<file path="src/rtl/ps2_pkg.sv">
// Shared constants and prefix-state encoding for the PS/2 scancode path.
package ps2_pkg;

  localparam logic [7:0] PS2_PFX_EXT   = 8'hE0;
  localparam logic [7:0] PS2_PFX_BRK   = 8'hF0;
  localparam logic [7:0] PS2_PFX_PAUSE = 8'hE1;

  // Keyboard replies and error codes that never represent a key.
  localparam logic [7:0] PS2_BAT_OK    = 8'hAA;
  localparam logic [7:0] PS2_ACK       = 8'hFA;
  localparam logic [7:0] PS2_ECHO      = 8'hEE;
  localparam logic [7:0] PS2_RESEND    = 8'hFE;
  localparam logic [7:0] PS2_OVERRUN0  = 8'h00;
  localparam logic [7:0] PS2_OVERRUN1  = 8'hFF;

  localparam int PAUSE_TAIL_LEN = 7;

  typedef enum logic [2:0] {
    PFX_IDLE,
    PFX_E0,
    PFX_F0,
    PFX_E0F0,
    PFX_E1
  } pfx_state_t;

  function automatic logic is_ignored(input logic [7:0] b);
    return (b == PS2_BAT_OK) || (b == PS2_ACK) || (b == PS2_ECHO) ||
           (b == PS2_RESEND) || (b == PS2_OVERRUN0) || (b == PS2_OVERRUN1);
  endfunction

endpackage

</file>
<file path="src/rtl/ps2_frame_rx.sv">
// PS/2 frame receiver: synchronises and filters the raw lines, deserialises
// 11-bit frames and reports each good byte or framing/timeout error.
module ps2_frame_rx #(
  parameter int FILTER_LEN     = 8,
  parameter int TIMEOUT_CYCLES = 50000
) (
  input  logic       clk,
  input  logic       rst,
  input  logic       ps2clk,
  input  logic       ps2data,
  output logic [7:0] rx_byte,
  output logic       byte_valid,
  output logic       byte_error
);

  localparam int FW = $clog2(FILTER_LEN + 1);
  localparam int TW = $clog2(TIMEOUT_CYCLES + 1);

  logic [1:0]    clk_sync_reg;
  logic [1:0]    data_sync_reg;
  logic          filt_clk_reg;
  logic          filt_prev_reg;
  logic [FW-1:0] filt_cnt_reg;
  logic [3:0]    bit_cnt_reg;
  logic [7:0]    shift_reg;
  logic          parity_reg;
  logic [TW-1:0] to_cnt_reg;
  logic [7:0]    rx_byte_reg;
  logic          byte_valid_reg;
  logic          byte_error_reg;

  logic fall_edge;
  logic data_bit;

  assign fall_edge = filt_prev_reg & ~filt_clk_reg;
  assign data_bit  = data_sync_reg[1];

  always_ff @(posedge clk or negedge rst) begin
    if (!rst) begin
      clk_sync_reg   <= 2'b11;
      data_sync_reg  <= 2'b11;
      filt_clk_reg   <= 1'b1;
      filt_prev_reg  <= 1'b1;
      filt_cnt_reg   <= '0;
      bit_cnt_reg    <= 4'd0;
      shift_reg      <= 8'h00;
      parity_reg     <= 1'b0;
      to_cnt_reg     <= '0;
      rx_byte_reg    <= 8'h00;
      byte_valid_reg <= 1'b0;
      byte_error_reg <= 1'b0;
    end else begin
      clk_sync_reg  <= {clk_sync_reg[0], ps2clk};
      data_sync_reg <= {data_sync_reg[0], ps2data};
      filt_prev_reg <= filt_clk_reg;

      // Any sample matching the current filtered level restarts the run count.
      if (clk_sync_reg[1] == filt_clk_reg) begin
        filt_cnt_reg <= '0;
      end else if (filt_cnt_reg == FW'(FILTER_LEN - 1)) begin
        filt_clk_reg <= clk_sync_reg[1];
        filt_cnt_reg <= '0;
      end else begin
        filt_cnt_reg <= filt_cnt_reg + 1'b1;
      end

      byte_valid_reg <= 1'b0;
      byte_error_reg <= 1'b0;

      if (fall_edge) begin
        to_cnt_reg <= '0;
        case (bit_cnt_reg)
          4'd0: begin
            if (!data_bit) bit_cnt_reg <= 4'd1;
          end
          4'd9: begin
            parity_reg  <= data_bit;
            bit_cnt_reg <= 4'd10;
          end
          4'd10: begin
            bit_cnt_reg <= 4'd0;
            if (data_bit && ((^shift_reg) ^ parity_reg)) begin
              rx_byte_reg    <= shift_reg;
              byte_valid_reg <= 1'b1;
            end else begin
              byte_error_reg <= 1'b1;
            end
          end
          default: begin
            shift_reg   <= {data_bit, shift_reg[7:1]};
            bit_cnt_reg <= bit_cnt_reg + 4'd1;
          end
        endcase
      end else if (bit_cnt_reg != 4'd0) begin
        if (to_cnt_reg == TW'(TIMEOUT_CYCLES - 1)) begin
          to_cnt_reg     <= '0;
          bit_cnt_reg    <= 4'd0;
          byte_error_reg <= 1'b1;
        end else begin
          to_cnt_reg <= to_cnt_reg + 1'b1;
        end
      end
    end
  end

  assign rx_byte    = rx_byte_reg;
  assign byte_valid = byte_valid_reg;
  assign byte_error = byte_error_reg;

endmodule

</file>
<file path="src/rtl/ps2_scancode_decoder.sv">
// PS/2 keyboard front end: strips E0/F0/E1 prefixes from received bytes and
// emits one-cycle make/break events with sticky scancode/extended/released.
module ps2_scancode_decoder
  import ps2_pkg::*;
#(
  parameter int FILTER_LEN     = 8,
  parameter int TIMEOUT_CYCLES = 50000
) (
  input  logic       clk,
  input  logic       rst,
  input  logic       ps2clk,
  input  logic       ps2data,
  output logic       scan_received,
  output logic [7:0] scancode,
  output logic       extended,
  output logic       released,
  output logic       frame_error
);

  logic [7:0] rx_byte;
  logic       byte_valid;
  logic       byte_error;

  ps2_frame_rx #(
    .FILTER_LEN    (FILTER_LEN),
    .TIMEOUT_CYCLES(TIMEOUT_CYCLES)
  ) u_rx (
    .clk       (clk),
    .rst       (rst),
    .ps2clk    (ps2clk),
    .ps2data   (ps2data),
    .rx_byte   (rx_byte),
    .byte_valid(byte_valid),
    .byte_error(byte_error)
  );

  pfx_state_t state_reg, state_next;
  logic [2:0] skip_reg, skip_next;
  logic       emit, emit_ext, emit_rel;

  logic       scan_received_reg;
  logic [7:0] scancode_reg;
  logic       extended_reg;
  logic       released_reg;
  logic       frame_error_reg;

  always_ff @(posedge clk or negedge rst) begin
    if (!rst) begin
      state_reg <= PFX_IDLE;
      skip_reg  <= 3'd0;
    end else begin
      state_reg <= state_next;
      skip_reg  <= skip_next;
    end
  end

  always_comb begin
    state_next = state_reg;
    skip_next  = skip_reg;
    emit       = 1'b0;
    emit_ext   = 1'b0;
    emit_rel   = 1'b0;
    if (byte_error) begin
      // A damaged frame may have been a prefix; never let it tag a later key.
      state_next = PFX_IDLE;
    end else if (byte_valid) begin
      case (state_reg)
        PFX_IDLE: begin
          if (rx_byte == PS2_PFX_EXT) begin
            state_next = PFX_E0;
          end else if (rx_byte == PS2_PFX_BRK) begin
            state_next = PFX_F0;
          end else if (rx_byte == PS2_PFX_PAUSE) begin
            state_next = PFX_E1;
            skip_next  = 3'(PAUSE_TAIL_LEN);
          end else if (!is_ignored(rx_byte)) begin
            emit = 1'b1;
          end
        end
        PFX_E0: begin
          state_next = PFX_IDLE;
          if (rx_byte == PS2_PFX_BRK) begin
            state_next = PFX_E0F0;
          end else if (rx_byte != PS2_PFX_EXT && rx_byte != PS2_PFX_PAUSE) begin
            emit     = 1'b1;
            emit_ext = 1'b1;
          end
        end
        PFX_F0: begin
          state_next = PFX_IDLE;
          emit       = 1'b1;
          emit_rel   = 1'b1;
        end
        PFX_E0F0: begin
          state_next = PFX_IDLE;
          emit       = 1'b1;
          emit_ext   = 1'b1;
          emit_rel   = 1'b1;
        end
        PFX_E1: begin
          skip_next = skip_reg - 3'd1;
          if (skip_reg == 3'd1) state_next = PFX_IDLE;
        end
        default: state_next = PFX_IDLE;
      endcase
    end
  end

  always_ff @(posedge clk or negedge rst) begin
    if (!rst) begin
      scan_received_reg <= 1'b0;
      scancode_reg      <= 8'h00;
      extended_reg      <= 1'b0;
      released_reg      <= 1'b0;
      frame_error_reg   <= 1'b0;
    end else begin
      scan_received_reg <= emit;
      frame_error_reg   <= byte_error;
      if (emit) begin
        scancode_reg <= rx_byte;
        extended_reg <= emit_ext;
        released_reg <= emit_rel;
      end
    end
  end

  assign scan_received = scan_received_reg;
  assign scancode      = scancode_reg;
  assign extended      = extended_reg;
  assign released      = released_reg;
  assign frame_error   = frame_error_reg;

endmodule

</file>
<file path="config.mk">
export PLATFORM = asap7
export DESIGN_NAME = ps2_scancode_decoder
export DESIGN_NICKNAME = d
export VERILOG_FILES = /design/src/rtl/ps2_pkg.sv /design/src/rtl/ps2_frame_rx.sv /design/src/rtl/ps2_scancode_decoder.sv
export SDC_FILE = /design/constraint.sdc
export NUM_CORES = 1
export LEC_CHECK = 0
export BUFFER_PORTS_ARGS = -buffer_cell BUFx2_ASAP7_75t_R
export CORE_MARGIN = 1.2
export CORE_UTILIZATION = 61
export CORNER = TC
export CTS_CLUSTER_SIZE = 25
export DETAILED_ROUTE_END_ITERATION = 12
export PLACE_DENSITY = 0.89
export SETUP_SLACK_MARGIN = 40.0
export SLEW_MARGIN = 20
export SYNTH_ARGS = -nofsm -noshare
export SYNTH_HDL_FRONTEND = slang
export SYNTH_SLANG_ARGS = --single-unit
</file>
<file path="constraint.sdc">
# times in ps, capacitances in fF
create_clock -name clk -period 895 [get_ports clk]
set_clock_uncertainty 10 [all_clocks]
set_input_delay 179 -clock clk [delete_from_list [all_inputs] [get_ports clk]]
set_output_delay 179 -clock clk [all_outputs]
set_load 10 [all_outputs]
</file>
==> results.yml, run 1 <==
route:
  post-route-drc-count: 0
  wl_per_cell_um: 1.497
  drt_first_iter_violations: 135
  antenna_left: 0
  dr_total_vias: 3208
  wl_m2_um: 274
  drt-total-wl_um: 732
  m3WireLength_um: 382
  drt_pre_antenna_iters: 4
  vias_per_cell: 6.560
  detailroute.wirelength.m4_um: 61
timing:
  period_needed_ps: 391.8
  max_freq_mhz: 2552
  min_period_over_period: 0.4378
  final-max-slew-violation-count: 0
  fin_setup_tns_ps: 0
  tightestPinTransition_ps: 210.3
  timing_hold_violations_final: 0
  max_slew_margin: 0.3429
  finalSetupViolations: 0
  final.hold.worst_slack_ps: 36.33
  rsz_0062_raised_after_global_routing: "false"
  fin_ws_ps: 503.2
yosys:
  async_reset_ff_frac: 1.000
  yosys_warnings: 1
  post_synth_main_area_contributors: "DFFASRHQNx1 50%, AOI21x1 5.3%, OA21x2 4.3%, INVx1 3.9%, NAND2x1 3.7%"
  synth_cell_type_count: 29
  ys_seq_elements: 67
  post-synth-top-area-cell: "DFFASRHQNx1"
  cell_with_the_most_instances_after_synthesis: "DFFASRHQNx1"
  synth_top_cells_by_count: "67 x DFFASRHQNx1, 45 x INVx1, 23 x AOI21x1"
  yosysTopAreaCellShare: 0.5049
  ys_seq_area_frac: 0.5049
  synth_flop_cell: "DFFASRHQNx1"
  synth.cell_area_um2: 50.30
  synthesis.instances: 337
  average_footprint_of_a_synthesized_cell_um2: 0.1493
pwr:
  finalPower_uw: 304.9
  ir_worst_vdd_mv: 2.490
  power-per-cell-area_nw_per_um2: 5351
  power.static_leakage_nw: 39.56
placed_design:
  detailed_place.area_um2: 55.39
  place.detailed.instances: 473
  dpl.hpwl_um: 524.3
  placement.setup.worst_slack_ps: 507.7
  port_buffers: 15
  place.gp.congestion: 0.5567
floorplanning:
  core_area_um2: 80.35
  die_height_um: 11.48
  initial_utilization: 0.6260
  floorplan.rows: 33
  io_pins: 16
  die-area_um2: 131.8
  fp.dieW_um: 11.48
global_route:
  global_route.usage.total: 0.07164
  wire_length_of_the_first_global_routing_pass_um: 1271
  grt_pass1_vias: 2861
  grt_start_max_net_pins: 68
  grt.overflow.total: 0
clock_network:
  cts_buffers: 9
  ctsRootBufferMaster: "BUFx2"
  cts-root-to-sink-buffers: 2
  cts_tree: "built"
  clock_sinks: 67
  postCtsResizedCells: 0
  clock_latency_reported_for_the_late_side_of_the_worst_skew_pair_ps: 65
  clk_pin_slew_worst_paths_ps: 35
  cts_hold_buffers: 0
  cts_post_setup_buffers_inserted: 0
  htree_num_levels: 3
worst_setup_path:
  cp_required_ps: 929
  critPathKind: "reg2reg"
  critical-path-slowest-cell: "DFFASRHQNx1"
  worstPathMaxFanout: 13
  setup.worst_path.start_class: "flip-flop"
  slowest_stage_delay_on_critical_path_ps: 93
  timing.critical_path.cells: "AND4x1, OR3x1, OR4x1, OR4x1, OR3x1, AOI21x1"
  critPathArrivalTime_ps: 426
  critPathCaptureType: "flip-flop"
flow_run:
  max-cap-violations: 0
cells_and_area:
  fin_util: 0.7093
  largest_register_ffs: 16
  drive_gt1_frac: 0.2293
  final_net_count: 422
  insertedDiodeCount: 0
  area_growth_syn_to_layout_pct: 13.30
  design_area_um2: 56.99
  final_cell_count_no_fill: 489
outcome:
  outcome: "finished clean"
hold_path:
  worst_hold_path_type: "reg2reg"
[routing by layer]
layer,GRT usage,vias to the layer above,part of all wire
M7,0,-,0
M6,0,0,0.0014
M5,0.02038,2,0.015
M4,0.02304,13,0.083
M3,0.1421,183,0.52
M2,0.1659,1767,0.37
M1,-,1243,-
[worst max-delay path: cells and delay by family (launching register included)]
family	cells	cell delay, ps
AND/OR/NAND/NOR	5	253
flip-flops	1	93
AO/OA/AOI/OAI	1	13
[where the power goes]
part,total [mW],switching [mW],internal [mW]
Clock,0.0584,0.0330,0.0254
Combinational,0.131,0.0696,0.0616
Sequential,0.115,0.0238,0.0915
[final cells by class]
class,count,area (µm²)
Clock buffer,12,1.239
Tap cell,66,1.925
Timing Repair Buffer,16,1.181
Multi-Input combinational cell,211,21.93
Inverter,46,2.027
Tie cell,67,2.931
Sequential cell,67,25.40
Fill cell,395,23.36
Clock inverter,4,0.3645
[kinds of logic (layout without fill, tap and decap cells)]
kind of cell / count (synthesis) / in the layout / synth area share
AO/OA/AOI/OAI: 75 / 75 / 0.1629
AND/OR/NAND/NOR: 120 / 120 / 0.2217
buffers and inverters: 58 / 78 / 0.05826
other: 1 / 67 / 0.0008696
flip-flops: 67 / 67 / 0.5049
XOR/XNOR: 16 / 16 / 0.05130
[worst paths after layout]
check | slack, ps | endpoint | cells after the start | start
setup / recovery | 503 | u_rx.to_cnt_reg[14] | 6 | u_rx.bit_cnt_reg[0]
hold / removal | 36 | u_rx.data_sync_reg[1] | 1 | u_rx.data_sync_reg[0]
setup reg to reg | 503 | u_rx.to_cnt_reg[14] | 6 | u_rx.bit_cnt_reg[0]
hold reg to reg | 36 | u_rx.data_sync_reg[1] | 1 | u_rx.data_sync_reg[0]
max in group asynchronous | 624 | u_rx.filt_clk_reg | 2 | rst
min in group asynchronous | 149 | skip_reg[2] | 2 | rst
[cell usage in the layout, fill, tap and decap left out, types with 7 or more instances in the layout]
| cell | netlist | final |
|---|---|---|
| DFFASRHQNx1 | 67 | 67 |
| TIEHIx1 | 1 | 67 |
| INVx1 | 45 | 45 |
| BUFx2 | 10 | 24 |
| AOI21x1 | 23 | 23 |
| NAND2x1 | 21 | 21 |
| OA21x2 | 21 | 21 |
| AND2x2 | 20 | 20 |
| OR3x1 | 19 | 19 |
| AO21x1 | 16 | 16 |
| OR4x1 | 16 | 16 |
| AND3x1 | 14 | 14 |
| AND4x1 | 14 | 14 |
| XNOR2x2 | 10 | 10 |
| NOR2x1 | 7 | 7 |
Power figures use the tool's default switching activity.
==> run 2: changes to the inputs <==
--- a/config.mk
+++ b/config.mk
@@ -5,6 +5,7 @@
 export SDC_FILE = /design/constraint.sdc
 export NUM_CORES = 1
 export LEC_CHECK = 0
+export ABC_AREA = 1
 export BUFFER_PORTS_ARGS = -buffer_cell BUFx2_ASAP7_75t_R
 export CORE_MARGIN = 1.2
 export CORE_UTILIZATION = 61
==> constraint.sdc (replaced) <==
# times in ps, capacitances in fF
create_clock -name clk -period 370 [get_ports clk]
set_clock_uncertainty 10 [all_clocks]
set_input_delay 74 -clock clk [delete_from_list [all_inputs] [get_ports clk]]
set_output_delay 74 -clock clk [all_outputs]
set_load 10 [all_outputs]
==> run 2 against run 1 <==
Sequential share of layout area is 6.9 points lower. Hold slack worse by 28 ps. Total power is 43% higher. Critical path type unchanged. Critical endpoint is now u_rx.bit_cnt_reg[0].
==> results.yml, run 2 <==
pwr:
  p_comb_frac: 0.336
  p_int_uw: 248.5
  power.static_leakage_nw: 51.77
  ir_worst_vdd_mv: 2.393
  power-per-cell-area_nw_per_um2: 6458
  power.switching_fraction: 0.4291
  sequentialPowerShare: 0.373
  clock_power_share: 0.291
  net-switching-power_uw: 186.9
clock_network:
  clock_sinks: 67
  ctsRootBufferMaster: "BUFx2"
  cts_tree: "built"
  clk_pin_slew_worst_paths_ps: 37
  clock_latency_reported_for_the_late_side_of_the_worst_skew_pair_ps: 65
  postCtsResizedCells: 0
  cts-root-to-sink-buffers: 2
  htree_num_levels: 3
  cts_buffers: 9
route:
  wl_per_cell_um: 1.520
  antenna_left: 0
  m3WireLength_um: 507
  post-route-drc-count: 0
  drt-total-wl_um: 915
  vias_per_cell: 6.287
  drt_first_iter_violations: 64
  dr_total_vias: 3785
  drt_pre_antenna_iters: 3
  detailroute.wirelength.m4_um: 82
  wl_m2_um: 312
yosys:
  ys_seq_area_frac: 0.4286
  synth_cell_type_count: 35
  synth.cell_area_um2: 59.25
  post_synth_xor_area_fraction: 0.04626
  post_synth_main_area_contributors: "DFFASRHQNx1 43%, NAND2x1 8.1%, OAI21x1 7.7%, NOR2x1 5.3%, INVx1 5.0%"
  async_reset_ff_frac: 1.000
  synth_compound_area_frac: 0.1649
  post-synth-top-area-cell: "DFFASRHQNx1"
  ys_seq_elements: 67
  average_footprint_of_a_synthesized_cell_um2: 0.1394
  synthesis.instances: 425
  main_combinational_cell_family_by_area_after_synthesis: "simple AND/OR/NAND/NOR gates"
  adder_cell_share_of_the_synthesized_area: 0
  yosys_warnings: 1
  simple_gate_area_share_of_the_yosys_netlist: 0.2835
  synth_top_cells_by_count: "68 x INVx1, 67 x DFFASRHQNx1, 55 x NAND2x1"
  yosysTopAreaCellShare: 0.4286
  synth_flop_cell: "DFFASRHQNx1"
  cell_with_the_most_instances_after_synthesis: "INVx1"
worst_setup_path:
  cp_required_ps: 408
  critPathCaptureType: "flip-flop"
  setup.worst_path.start_class: "flip-flop"
  critPathKind: "reg2reg"
  worstPathMaxFanout: 9
  critPathArrivalTime_ps: 350
placed_design:
  port_buffers: 15
  place.gp.congestion: 0.5303
  place.detailed.instances: 570
  dpl.hpwl_um: 684.5
timing:
  finalSetupViolations: 0
  tightestPinTransition_ps: 191.4
  min_period_over_period: 0.8438
  final-max-slew-violation-count: 0
  fin_setup_tns_ps: 0
  max_slew_margin: 0.4019
  rsz_0062_raised_after_global_routing: "false"
  max_freq_mhz: 3203
  final.hold.worst_slack_ps: 8.649
  period_needed_ps: 312.2
  timing_hold_violations_final: 0
cells_and_area:
  insertedDiodeCount: 0
  area_growth_syn_to_layout_pct: 13.80
  fin_util: 0.7301
  drive_gt1_frac: 0.1955
  final_net_count: 531
  mostFrequentLayoutCell: "INVx1"
  final_cell_count_no_fill: 602
  fillerInstances: 405
  layout.cells.most_common_list: "68 x INVx1, 67 x DFFASRHQNx1, 67 x TIEHIx1, 55 x NAND2x1, 39 x OAI21x1"
  largest_register_ffs: 16
global_route:
  grt_start_max_net_pins: 40
  grt_pass1_vias: 3482
  global_route.usage.total: 0.07712
  grt.overflow.total: 0
  wire_length_of_the_first_global_routing_pass_um: 1558
floorplanning:
  core_area_um2: 92.36
  initial_utilization: 0.6415
  die-area_um2: 150.2
  io_pins: 16
  die_height_um: 12.26
  fp.dieW_um: 12.26
  floorplan.rows: 35
outcome:
  outcome: "finished clean"
hold_path:
  worst_hold_path_type: "in2reg"
flow_run:
  max-cap-violations: 0
[run 2: changes by cell type after synthesis, sizes merged, moves of 7 or more]
cell / previous run / this run
AND3: 14 / 23
OAI21: 5 / 39
XNOR2: 11 / 4
NAND2: 21 / 64
XOR2: 5 / 13
OR3: 19 / 12
NAND3: 1 / 14
OR4: 16 / 5
AND4: 14 / 3
OA21: 21 / 4
INV: 46 / 74
AND2: 20 / 9
NOR2: 7 / 39
[run 2: logic make-up after synthesis]
family / count (synthesis)
AND/OR/NAND/NOR: 169
flip-flops: 67
XOR/XNOR: 17
buffers and inverters: 83
other: 1
AO/OA/AOI/OAI: 88
[run 2: what timing repair did]
item	CTS	global route
hold buffers	2	0
endpoints found under the setup margin	0	17
setup buffers	0	13
endpoints found under the hold margin	2	0
[run 2: metrics by stage]
step                      power (mW)  worst slack (ps)  area [µm²]
after floorplan               0.2908             82.56       62.14
after global placement        0.2974             49.67       64.43
after detailed placement      0.3006             46.47       64.43
after CTS                     0.4249             40.35       65.95
after global routing          0.4513             44.95       67.43
final                         0.4355             57.79       67.43
[run 2: path summary, 6_finish.rpt]
kind | startpoint | to | slack (ps) | depth (start not counted)
worst max-delay path | u_rx.bit_cnt_reg[1] | u_rx.bit_cnt_reg[0] | 58 | 7
worst min-delay path | ps2data | u_rx.data_sync_reg[0] | 9 | 2
worst max register to register | u_rx.bit_cnt_reg[1] | u_rx.bit_cnt_reg[0] | 58 | 7
worst min register to register | u_rx.clk_sync_reg[0] | u_rx.clk_sync_reg[1] | 31 | 1
max in group asynchronous | rst | u_rx.to_cnt_reg[3] | 218 | 2
min in group asynchronous | rst | scancode[3] | 20 | 1
[run 2: layout make-up]
type | count | area [µm²] | area share
flip-flops and latches | 67 | 25.40 | 0.3766
multi-input cells | 275 | 29.42 | 0.4363
inverters | 74 | 3.339 | 0.04951
well taps | 70 | 2.041 | 0.03027
tie cells | 67 | 2.931 | 0.04346
clock buffers | 11 | 0.9331 | 0.01384
repair buffers | 33 | 2.931 | 0.04346
clock inverters | 5 | 0.4374 | 0.006486
[run 2: critical path, cell delays in order, from the launching register on]
cell and delay, ps:
DFFASRHQNx1 85, AND2x4 27, AND3x2 44, INVx1 31
AO21x1 31, AND2x2 29, NAND2x1 14, OA21x2 22
[run 2: power by group through the flow]
stage / sequential (mW) / combinational [mW] / clock [mW]
after floorplan: 0.166 / 0.125 / 0
after CTS: 0.162 / 0.134 / 0.128
after global placement: 0.167 / 0.131 / 0
after detailed placement: 0.167 / 0.133 / 0
final: 0.162 / 0.146 / 0.127
after global routing: 0.163 / 0.153 / 0.135
[run 2: routing by layer]
| metal | part of all wire | vias to the layer above | track usage |
|---|---|---|---|
| M1 | - | 1491 | - |
| M2 | 0.34 | 2085 | 0.1695 |
| M3 | 0.55 | 196 | 0.1642 |
| M4 | 0.090 | 13 | 0.02209 |
| M5 | 0.014 | 0 | 0.01837 |
| M6 | 0 | 0 | 0 |
| M7 | 0 | - | 0 |
==> run 3: changes to the inputs <==
--- a/config.mk
+++ b/config.mk
@@ -8,11 +8,11 @@
 export ABC_AREA = 1
 export BUFFER_PORTS_ARGS = -buffer_cell BUFx2_ASAP7_75t_R
 export CORE_MARGIN = 1.2
-export CORE_UTILIZATION = 61
+export CORE_UTILIZATION = 56
 export CORNER = TC
 export CTS_CLUSTER_SIZE = 25
 export DETAILED_ROUTE_END_ITERATION = 12
-export PLACE_DENSITY = 0.89
+export PLACE_DENSITY = 0.86
 export SETUP_SLACK_MARGIN = 40.0
 export SLEW_MARGIN = 20
 export SYNTH_ARGS = -nofsm -noshare
==> constraint.sdc (replaced) <==
# times in ps, capacitances in fF
create_clock -name clk -period 260 [get_ports clk]
set_clock_uncertainty 10 [all_clocks]
set_input_delay 52 -clock clk [delete_from_list [all_inputs] [get_ports clk]]
set_output_delay 52 -clock clk [all_outputs]
set_load 10 [all_outputs]
==> run 3 against run 2 <==
The flow now finishes with violations (negative setup slack). Non-clock buffer count up 118. Cell area up 21%. Clock power up 45%. Via count up 15%. Critical endpoint is now u_rx.rx_byte[2]. Highest routed layer unchanged.
==> results.yml, run 3 (synthesized netlist as in run 2, its figures left out) <==
route:
  vias_per_cell: 6.050
  top_signal_layer_used: "M5"
  wl_per_cell_um: 1.637
  drt_pre_antenna_iters: 4
  m3WireLength_um: 700
  wl_m2_um: 381
  antenna_left: 0
  post-route-drc-count: 0
  dr_total_vias: 4368
  drt_first_iter_violations: 93
  detailroute.wirelength.m4_um: 81
  drt-total-wl_um: 1182
clock_network:
  cts_tree: "built"
  ctsRootBufferMaster: "BUFx2"
  cts_buffers: 9
  cts-root-to-sink-buffers: 2
  clock_sinks: 67
  clock_latency_reported_for_the_late_side_of_the_worst_skew_pair_ps: 66
  htree_num_levels: 3
  clk_pin_slew_worst_paths_ps: 31
pwr:
  power-per-cell-area_nw_per_um2: 9508
  ir_worst_vdd_mv: 5.058
  power.static_leakage_nw: 81.43
timing:
  final-max-slew-violation-count: 0
  period_needed_ps: 287.1
  fin_ws_ps: -27.05
  max_freq_mhz: 3484
  timing_hold_violations_final: 0
  rsz_0062_raised_after_global_routing: "true"
  min_period_over_period: 1.104
  fin_setup_tns_ps: -430.2
  finalSetupViolations: 28
  max_slew_margin: 0.6149
  tightestPinTransition_ps: 123.2
placed_design:
  place.gp.congestion: 0.5635
  dpl.hpwl_um: 784.5
  port_buffers: 15
  place.detailed.instances: 651
worst_setup_path:
  reg2reg_from: "u_rx.shift_reg[1]"
  crit_family: "flip-flops"
  critPathKind: "reg2reg"
  crit_buf_inv: 3
  critical-path-slowest-cell: "DFFASRHQNx1"
  cp-startpoint: "u_rx.shift_reg[1]"
  worstPathMaxFanout: 9
  timing.critical_path.cells: "BUFx3, XNOR2x2, NAND2x2, AOI21x1, INVx2, AOI21x1, OAI21x1, BUFx6f, OAI21x1, NAND2x2"
  critPathArrivalTime_ps: 324
  cp_required_ps: 297
  critPathCaptureType: "flip-flop"
  setup.worst_path.start_class: "flip-flop"
  worst_reg_to_reg_path_cell_count: 10
  rr_endpoint: "u_rx.rx_byte[2]"
  ff2ff_setup_slack_ps: -27
  slowest_stage_delay_on_critical_path_ps: 67
  setup.worst_path.end: "u_rx.rx_byte[2]"
  worstSetupPathDepth: 10
floorplanning:
  core_area_um2: 102.0
  floorplan.rows: 37
  fp.dieW_um: 12.69
  initial_utilization: 0.5812
  die-area_um2: 160.9
  die_height_um: 12.69
  io_pins: 16
global_route:
  wire_length_of_the_first_global_routing_pass_um: 1943
  grt_pass1_vias: 4232
  grt.overflow.total: 0
  global_route.usage.total: 0.09169
  grt_start_max_net_pins: 25
cells_and_area:
  layout.cells.most_common_list: "113 x BUFx3, 67 x DFFASRHQNx1, 67 x TIEHIx1, 49 x INVx1, 43 x NAND2x1"
  final_net_count: 648
  largest_register_ffs: 16
  insertedDiodeCount: 0
  area_growth_syn_to_layout_pct: 37.18
  final_cell_count_no_fill: 722
  drive_gt1_frac: 0.4074
  mostFrequentLayoutCell: "BUFx3"
hold_path:
  worst_hold_path_type: "in2async"
flow_run:
  max-cap-violations: 0
outcome:
  violations_in_the_final_reports: "negative setup slack"
  outcome: "finished, violations left"
-- run 3: cell types whose count changed in the layout (fill, tap and decap cells not counted), moves of 2 or more --
cell	before	now
NOR2x2	3	11
NAND2x2	9	21
AND3x4	0	3
BUFx3	11	113
INVx2	5	21
AND3x1	22	20
BUFx6f	5	28
BUFx2	27	22
NAND2x1	55	43
NOR2x1	36	28
INVx1	68	49
-- run 3: where the power goes --
group / switching, mW / total, mW / internal [mW]
combinational: 0.181 / 0.362 / 0.181
sequential: 0.0164 / 0.227 / 0.211
clock: 0.105 / 0.184 / 0.0793
total: 0.302 / 0.773 / 0.471
-- run 3: how the worst min path moves through the flow --
stage / startpoint / end / slack, ps / cells after the start
2_1_floorplan: rst / u_rx.clk_sync_reg[0] / 15 / 0
3_3_place_gp: u_rx.data_sync_reg[0] / u_rx.data_sync_reg[1] / 37 / 1
3_5_place_dp: u_rx.clk_sync_reg[0] / u_rx.clk_sync_reg[1] / 37 / 1
4_1_cts: ps2clk / u_rx.clk_sync_reg[0] / 4 / 3
5_1_grt: ps2data / u_rx.data_sync_reg[0] / -0.6 / 3
6_report: rst / scan_received / 4 / 2
-- run 3: layout make-up --
| type | instances | area, µm² |
|---|---|---|
| multi-input cells | 274 | 31.01 |
| flip-flops and latches | 67 | 25.40 |
| fillers | 368 | 20.67 |
| repair buffers | 151 | 14.70 |
| inverters | 74 | 3.732 |
| tie cells | 67 | 2.931 |
| well taps | 74 | 2.158 |
| clock buffers | 14 | 1.283 |
| clock inverters | 1 | 0.07290 |
-- run 3: metal layers --
layer | vias up | global-route usage
M7 | - | 0
M6 | 0 | 0
M5 | 0 | 0.02214
M4 | 19 | 0.02321
M3 | 196 | 0.2179
M2 | 2433 | 0.1770
M1 | 1720 | -
-- run 3: metrics by stage --
| stage | utilization | setup WS [ps] | power [mW] | hold WS, ps | area [µm²] |
|---|---|---|---|---|---|
| floorplan | - | -25.62 | 0.4290 | 15.33 | 63.13 |
| global placement | 0.7106 | -18.93 | 0.4961 | 36.99 | 72.45 |
| detailed placement | 0.7106 | -28.67 | 0.5010 | 37.35 | 72.45 |
| CTS | 0.7852 | -23.52 | 0.7596 | 4.069 | 80.06 |
| global route | 0.7972 | -39.10 | 0.7985 | -0.6365 | 81.28 |
| finish | 0.7972 | -27.05 | 0.7728 | 3.879 | 81.28 |
-- run 3: repair_timing --
action,CTS,global route
setup endpoints to repair,67,68
hold endpoints to repair,14,1
gates resized for setup,73,4
hold buffers,5,1
cloned,2,0
setup buffers,37,11
pin swaps,40,19
